File: src/rtl/fcore_program_loader.sv
// fcore_program_loader: packs a 16-bit instruction stream into 2*INSTRUCTION_WIDTH
// program-memory words, pairing each LDC instruction with the constant that follows it.

package fcore_isa;
    localparam int unsigned OPCODE_W = 5;
    localparam logic [OPCODE_W-1:0] LDC = 5'h0C;
endpackage

module fcore_program_loader #(
    parameter int unsigned INSTRUCTION_WIDTH = 16,
    parameter int unsigned OPCODE_WIDTH      = 5,
    parameter int unsigned PROGRAM_DEPTH     = 4096
) (
    input  logic                                clock,
    input  logic                                reset,
    input  logic                                start,
    input  logic [INSTRUCTION_WIDTH-1:0]        data_in,
    input  logic                                valid_in,
    input  logic                                last_in,
    output logic                                ready_out,
    output logic                                mem_we,
    output logic [$clog2(PROGRAM_DEPTH)-1:0]    mem_addr,
    output logic [2*INSTRUCTION_WIDTH-1:0]      mem_data,
    output logic                                busy,
    output logic                                done,
    output logic                                error,
    output logic [$clog2(PROGRAM_DEPTH):0]      program_length
);

    localparam int unsigned IW = INSTRUCTION_WIDTH;
    localparam int unsigned DW = 2 * INSTRUCTION_WIDTH;
    localparam int unsigned AW = $clog2(PROGRAM_DEPTH);
    localparam int unsigned CW = AW + 1;

    typedef enum logic [1:0] {IDLE, LOAD, CONST, ERROR} state_e;

    state_e          state_q, state_d;
    logic [CW-1:0]   cnt_q,   cnt_d;
    logic [IW-1:0]   hold_q,  hold_d;
    logic            we_q,    we_d;
    logic [AW-1:0]   addr_q,  addr_d;
    logic [DW-1:0]   data_q,  data_d;
    logic            done_q,  done_d;
    logic            err_q,   err_d;
    logic [CW-1:0]   len_q,   len_d;
    logic            ready_q, ready_d;
    logic            busy_q,  busy_d;

    logic            accept;
    logic            is_ldc;
    logic            full;
    logic            wr_req;
    logic [DW-1:0]   wr_data;

    assign accept = valid_in & ready_q;
    assign is_ldc = (data_in[OPCODE_WIDTH-1:0] == OPCODE_WIDTH'(fcore_isa::LDC));
    assign full   = (cnt_q == CW'(PROGRAM_DEPTH));

    // Next-state and registered-output logic for the loader FSM.
    always_comb begin
        state_d = state_q;
        cnt_d   = cnt_q;
        hold_d  = hold_q;
        we_d    = 1'b0;
        addr_d  = addr_q;
        data_d  = data_q;
        done_d  = 1'b0;
        err_d   = err_q;
        len_d   = len_q;
        wr_req  = 1'b0;
        wr_data = '0;

        case (state_q)
            IDLE, ERROR: begin
                if (start) begin
                    err_d   = 1'b0;
                    cnt_d   = '0;
                    len_d   = '0;
                    state_d = LOAD;
                end
            end
            LOAD: begin
                if (accept) begin
                    if (is_ldc) begin
                        hold_d = data_in;
                        if (last_in) begin
                            // A program cannot end on an unpaired LDC.
                            err_d   = 1'b1;
                            state_d = ERROR;
                        end else begin
                            state_d = CONST;
                        end
                    end else begin
                        wr_req  = 1'b1;
                        wr_data = {IW'(0), data_in};
                    end
                end
            end
            CONST: begin
                // The constant is pure data; its opcode bits are not decoded.
                if (accept) begin
                    wr_req  = 1'b1;
                    wr_data = {data_in, hold_q};
                end
            end
            default: state_d = IDLE;
        endcase

        if (wr_req) begin
            if (full) begin
                err_d   = 1'b1;
                state_d = ERROR;
            end else begin
                we_d   = 1'b1;
                addr_d = cnt_q[AW-1:0];
                data_d = wr_data;
                cnt_d  = cnt_q + CW'(1);
                if (last_in) begin
                    len_d   = cnt_q + CW'(1);
                    done_d  = 1'b1;
                    state_d = IDLE;
                end else begin
                    state_d = LOAD;
                end
            end
        end
    end

    assign ready_d = (state_d == LOAD) || (state_d == CONST);
    assign busy_d  = ready_d;

    // State and output registers.
    always_ff @(posedge clock or negedge reset) begin
        if (!reset) begin
            state_q <= IDLE;
            cnt_q   <= '0;
            hold_q  <= '0;
            we_q    <= 1'b0;
            addr_q  <= '0;
            data_q  <= '0;
            done_q  <= 1'b0;
            err_q   <= 1'b0;
            len_q   <= '0;
            ready_q <= 1'b0;
            busy_q  <= 1'b0;
        end else begin
            state_q <= state_d;
            cnt_q   <= cnt_d;
            hold_q  <= hold_d;
            we_q    <= we_d;
            addr_q  <= addr_d;
            data_q  <= data_d;
            done_q  <= done_d;
            err_q   <= err_d;
            len_q   <= len_d;
            ready_q <= ready_d;
            busy_q  <= busy_d;
        end
    end

    assign ready_out      = ready_q;
    assign mem_we         = we_q;
    assign mem_addr       = addr_q;
    assign mem_data       = data_q;
    assign busy           = busy_q;
    assign done           = done_q;
    assign error          = err_q;
    assign program_length = len_q;

endmodule

File: config.mk
export PLATFORM = asap7
export DESIGN_NAME = fcore_program_loader
export DESIGN_NICKNAME = d
export VERILOG_FILES = /design/src/rtl/fcore_program_loader.sv
export SDC_FILE = /design/constraint.sdc
export NUM_CORES = 1
export LEC_CHECK = 0
export ABC_CLOCK_PERIOD_IN_PS = 345
export BUFFER_PORTS_ARGS = -buffer_cell BUFx2_ASAP7_75t_R
export CAP_MARGIN = 20
export CORE_MARGIN = 1
export CORE_UTILIZATION = 25
export CORNER = TC
export DETAILED_ROUTE_END_ITERATION = 8
export SYNTH_ARGS = -nofsm -noshare
export SYNTH_HDL_FRONTEND = slang
export SYNTH_SLANG_ARGS = --single-unit
File: constraint.sdc
# times in ps, capacitances in fF
create_clock -name clock -period 345 [get_ports clock]
set_clock_uncertainty 20 [all_clocks]
set_input_delay 51.75 -clock clock [delete_from_list [all_inputs] [get_ports clock]]
set_output_delay 51.75 -clock clock [all_outputs]
set_load 1 [all_outputs]
==> out/results.tsv, run 1 <==
metric	value	unit
cts_buffer_depth	2	
chipWidth	18.4	um
drive_above_1_share	0.336	
area_delta_synth_final	25.4	%
cts_max_level	3	
dp_hpwl	1110	um
worst-endpoint-arrival	364	ps
drt-m2-wl	639	um
yosys_most_used_dff	DFFASRHQNx1	
yosysTopAreaCell	DFFASRHQNx1	
crit_required	374	ps
ys_warn_count	1	
grt_most_used_layer	M2	
hold_path_class	in -> reg	
worst_slack	9.18	ps
synth.distinct_cells	37	
yosysSeqAreaShare	0.520	
synth_top_area_frac	0.520	
maxCapViolations	0	
die_h	18.4	um
portBuffers	82	
dp_cells	745	
drt.antenna.violating_nets	0	
finalWirelength	1530	um
detail_route.vias_per_cell	6.19	
vias	4911	
clockRootBuffer	BUFx4	
place_ws	6.13	ps
cts_buffers	9	
slew_headroom	0.426	
slew_viol_final	0	
coreArea	264	um^2
end_kind	register	
synthTopCellsByArea	DFFASRHQNx1 52%, AO21x1 5.9%, INVx1 5.8%	
finalHoldViolCount	0	
cp-start-kind	register	
dr.pass1.iters	6	
ir_worst_vdd	3.92	mV
crit_chain	BUFx3 -> OR5x1 -> OR4x1 -> XOR2x2 -> AND4x1 -> AO21x2	
timing.final.crit_share	0.973	
cts.sinks	92	
synth_area	67.1	um^2
routedWlPerCell	1.92	um
start_util	0.254	
drt_iter0_markers	156	
synthArstFlopShare	1.00	
nets	690	
fin_crit	336	ps
grt_max_degree	49	
yosysMostFrequentCell	DFFASRHQNx1	
grt_pass1_vias	4461	
grtUsagem4	0.0201	
grtUsageTotal	0.0548	
grt-ovfl-total	0	
cpPeakStageDelay	74	ps
synth_area_per_cell	0.145	um^2
rsz0062_at_grt	false	
route.detailed.drc	0	
cts.reportedPaths.clkPinSlew	27	ps
outcome	finished clean	
worst_slew_pin_slew	184	ps
critPathMaxFanout	5	
fp.dieArea	338	um^2
cts_tree	done	
synth_cells	463	
synthTopCellsByCount	92 x DFFASRHQNx1, 89 x INVx1, 45 x AO21x1	
finalSetupViolCount	0	
insertion_delay	65	ps
m4WireLength	122	um
max_freq	2980	MHz
p_per_area	15300	nW/um^2
row_count	60	
fillCellCount	1254	
gp_congestion	0.568	
path_class	reg -> reg	
critPathSlowestCell	DFFASRHQNx1	
grt_pass1_wl	2370	um
stdcell_count	793	
fin_setup_tns	0	ps
synth-seq-cells	92	
dr_wl_m3	724	um
antennaDiodeCount	0	
io_pins	83	
p_leak	0.0600	uW
use_m3	0.103	
grtUsagem2	0.132	
cells in the final DEF (no fill, tap or decap), types with 3 or more instances in the layout:
cell and instances:
AO32x1 17, AND3x1 17, DFFASRHQNx1 92, OA21x2 27
TIEHIx1 92, XNOR2x2 5, BUFx4 9, BUFx2 111
AO21x2 8, OR3x1 14, OAI21x1 7, AOI21x1 7
NOR2x1 18, OR4x1 4, AO22x1 15, AND4x1 15
AND2x2 18, AO21x1 45, NAND2x1 6, INVx1 89
XOR2x2 3, OR2x2 4, BUFx6f 7, BUFx3 20
stage by stage:
step	utilization	power (uW)	area [um^2]	hold WS (ps)
global route	0.318	1340	84.1	0.528
floorplan	-	954	71.1	10.6
CTS	0.315	1290	83.1	0.716
detailed placement	0.303	1110	80.0	38.7
global placement	0.303	1110	80.0	37.9
finish	0.318	1290	84.1	4.79
worst max-delay path, delay by kind of cell, from the launching register on:
family,cells,cell delay [ps]
flops,1,74
simple gates,3,141
xor+xnor,1,39
compound gates,1,18
buf+inv,1,27
layout make-up:
cell class,count,area [um^2],share of cell area
timing repair buffer,137,10.8,0.128
clock buffer,12,1.34,0.0159
inverter,92,4.08,0.0485
multi-input combinational,245,25.2,0.300
tie,92,4.02,0.0478
clock inverter,3,0.262,0.00312
sequential,92,34.9,0.415
tap,120,3.50,0.0416
layer usage:
layer,up-vias,part of all wire
M1,1857,-
M2,2748,0.42
M3,251,0.47
M4,55,0.080
M5,0,0.027
M6,0,0
M7,-,0
cells by family after synthesis:
group                  synth area share
other                          0.000652
XOR/XNOR                         0.0243
buffers and inverters             0.103
AO/OA/AOI/OAI                     0.203
AND/OR/NAND/NOR                   0.148
flip-flops                        0.520
sequential cells by signal, summed over array words and instances, names as in the netlist:
signal and flops:
mem_data 32, mem_we 1, state_q 2, done 1
cnt_q 13, busy 1, hold_q 16, program_length 13
mem_addr 12, error 1
power by group:
| group | switching [uW] | internal, uW |
|---|---|---|
| sequential | 60.7 | 443 |
| clock | 106 | 73.7 |
| combinational | 290 | 314 |
| total | 456 | 831 |
what timing repair did:
action	CTS	global route
setup buffers	0	4
hold endpoints to repair	75	9
endpoints found under the setup margin	0	10
resized for setup	0	1
hold buffers	20	9
path summary, 6_finish.rpt:
path	endpoint	start	depth (start not counted)	slack [ps]
worst max register to register	program_length[11]	cnt_q[0]	6	9
worst min-delay path	hold_q[11]	data_in[11]	3	5
worst max-delay path	program_length[11]	cnt_q[0]	6	9
worst min register to register	mem_addr[11]	mem_addr[11]	1	37
max in group asynchronous	mem_data[4]	reset	4	204
min in group asynchronous	hold_q[8]	reset	3	15
(Power assumes the default switching activity.)
==> run 2, diff against run 1 <==
--- a/config.mk
+++ b/config.mk
@@ -8,6 +8,7 @@
 export ABC_CLOCK_PERIOD_IN_PS = 345
 export BUFFER_PORTS_ARGS = -buffer_cell BUFx2_ASAP7_75t_R
 export CAP_MARGIN = 20
+export CORE_ASPECT_RATIO = 1.1
 export CORE_MARGIN = 1
 export CORE_UTILIZATION = 25
 export CORNER = TC
==> run 2 against run 1 <==
Global-route usage rose by 0.31 points; cell area rose by 0.59%; worst setup slack improved by 8.6 ps; clock power barely moved; flip-flop and latch count did not move; critical path depth rose by 1; first-iteration DRC count fell by 21%; combinational power barely moved; largest power group unchanged.
==> out/results.tsv, run 2 (synthesis gave the netlist of run 1 again) <==
metric	value	unit	change
drive_above_1_share	0.344		+0.00780
grt_max_degree	47		-4.1%
crit_required	389	ps	+15 ps
finalWirelength	1580	um	+3.7%
grtUsageTotal	0.0579		+0.00308
insertion_delay	67	ps	+2 ps
min_path_cells	3		unchanged
drt.antenna.violating_nets	0		unchanged
final_cell_mix	122 x BUFx2, 92 x DFFASRHQNx1, 92 x TIEHIx1		
coreArea	265	um^2	+0.13%
routedWlPerCell	1.96	um	+1.9%
worst_slew_pin_slew	150	ps	-34.0 ps
die_h	19.2	um	+4.4%
holdPathEnd	mem_data[28]		
outcome	finished clean		
r2r_start	cnt_q[9]		
maxCapViolations	0		unchanged
p_leak	0.0598	uW	-0.42%
antennaDiodeCount	0		unchanged
detail_route.vias_per_cell	6.19		about the same
cts_tree	done		
rsz0062_at_grt	false		
drt_iter0_markers	124		-21%
cts_buffers	9		unchanged
finalSetupViolCount	0		unchanged
grt_pass1_wl	2450	um	+3.5%
path_class	reg -> reg		
min_from	data_in[12]		
timing.rr.end	cnt_q[12]		
clockRootBuffer	BUFx4		
slew_viol_final	0		unchanged
start_util	0.254		-0.000336
dp_hpwl	1110	um	about the same
worstRegToRegCells	7		+1
m4WireLength	162	um	+33%
grt_pass1_vias	4589		+2.9%
timing.final.crit_share	0.948		-0.0250
dr_wl_m3	785	um	+8.4%
largest_reg_flops	32		unchanged
p_per_area	15200	nW/um^2	-0.81%
finalHoldViolCount	0		unchanged
cts.sinks	92		unchanged
ir_worst_vdd	3.30	mV	-16%
layout_commonest_cell	BUFx2		
area_delta_synth_final	26.1	%	
ctsResizeCount	0		unchanged
cts.reportedPaths.clkPinSlew	28	ps	about the same
worst-endpoint-arrival	371	ps	+7 ps
cts_max_level	3		unchanged
max_freq	3060	MHz	+2.6%
hold_path_class	in -> reg		
cts_buffer_depth	2		unchanged
critPathMaxFanout	21		+16
gp_congestion	0.560		-1.4%
nets	697		+1.0%
cp-start-kind	register		
route.detailed.drc	0		unchanged
dr.pass1.iters	4		-2
row_count	63		+5.0%
io_pins	83		unchanged
vias	4999		+1.8%
r2r_slack	18	ps	+9 ps
portBuffers	82		unchanged
end_kind	register		
post-cts-setup-buffers	0		unchanged
slew_headroom	0.532		+0.106
drt-m2-wl	599	um	-6.3%
postCtsHoldBufs	33		+65%
fin_setup_tns	0	ps	unchanged
fp.dieArea	338	um^2	about the same
fin_crit	327	ps	-8.63 ps
chipWidth	17.6	um	-4.1%
postLayoutCoreUtil	0.320		+0.00145
grt-ovfl-total	0		unchanged
## run 2: routing by layer
| layer | GRT usage | share of wire | up-vias |
|---|---|---|---|
| M4 | 0.0287 | 0.10 | 50 |
| M7 | 0 | 0 | - |
| M3 | 0.114 | 0.50 | 278 |
| M5 | 0.0124 | 0.023 | 0 |
| M2 | 0.129 | 0.38 | 2801 |
| M6 | 0 | 0 | 0 |
| M1 | - | - | 1870 |
## run 2: cell type report
class,instances,area [um^2]
multi-input combinational,245,25.2
timing repair buffer,144,11.1
fill,1256,180
tie,92,4.02
tap,126,3.67
inverter,92,4.07
clock inverter,5,0.437
sequential,92,34.9
clock buffer,11,1.17
## run 2: worst max-delay path by stage
| stage | startpoint | endpoint |
|---|---|---|
| floorplan | cnt_q[1] | program_length[8] |
| global placement | data_in[4] | cnt_q[12] |
| detailed placement | data_in[4] | cnt_q[12] |
| CTS | state_q[0] | cnt_q[12] |
| global route | state_q[0] | cnt_q[12] |
| finish | cnt_q[9] | cnt_q[12] |
## run 2: per-stage QoR
| stage | hold WS, ps | power (uW) | instances | instance area, um^2 | setup WS, ps |
|---|---|---|---|---|---|
| floorplan | 10.6 | 954 | 554 | 71.1 | 26.7 |
| global placement | 37.8 | 1110 | 751 | 80.1 | 22.6 |
| detailed placement | 38.6 | 1110 | 751 | 80.1 | 20.4 |
| CTS | 0.0651 | 1300 | 800 | 84.1 | 18.2 |
| global route | 0.689 | 1340 | 807 | 84.6 | 3.91 |
| finish | 3.77 | 1280 | 807 | 84.6 | 17.8 |
## run 2: report_power, final
group | internal [uW] | switching (uW)
Sequential | 443 | 58.1
Clock | 66.9 | 113
Combinational | 309 | 294
Total | 819 | 465
## run 2: critical path, cell delays in order (launching register included)
cell and delay (ps):
DFFASRHQNx1 71, AND3x1 32, AND5x2 47, NAND2x2 23, NAND2x1 20, BUFx3 38, INVx2 33, AO221x1 39
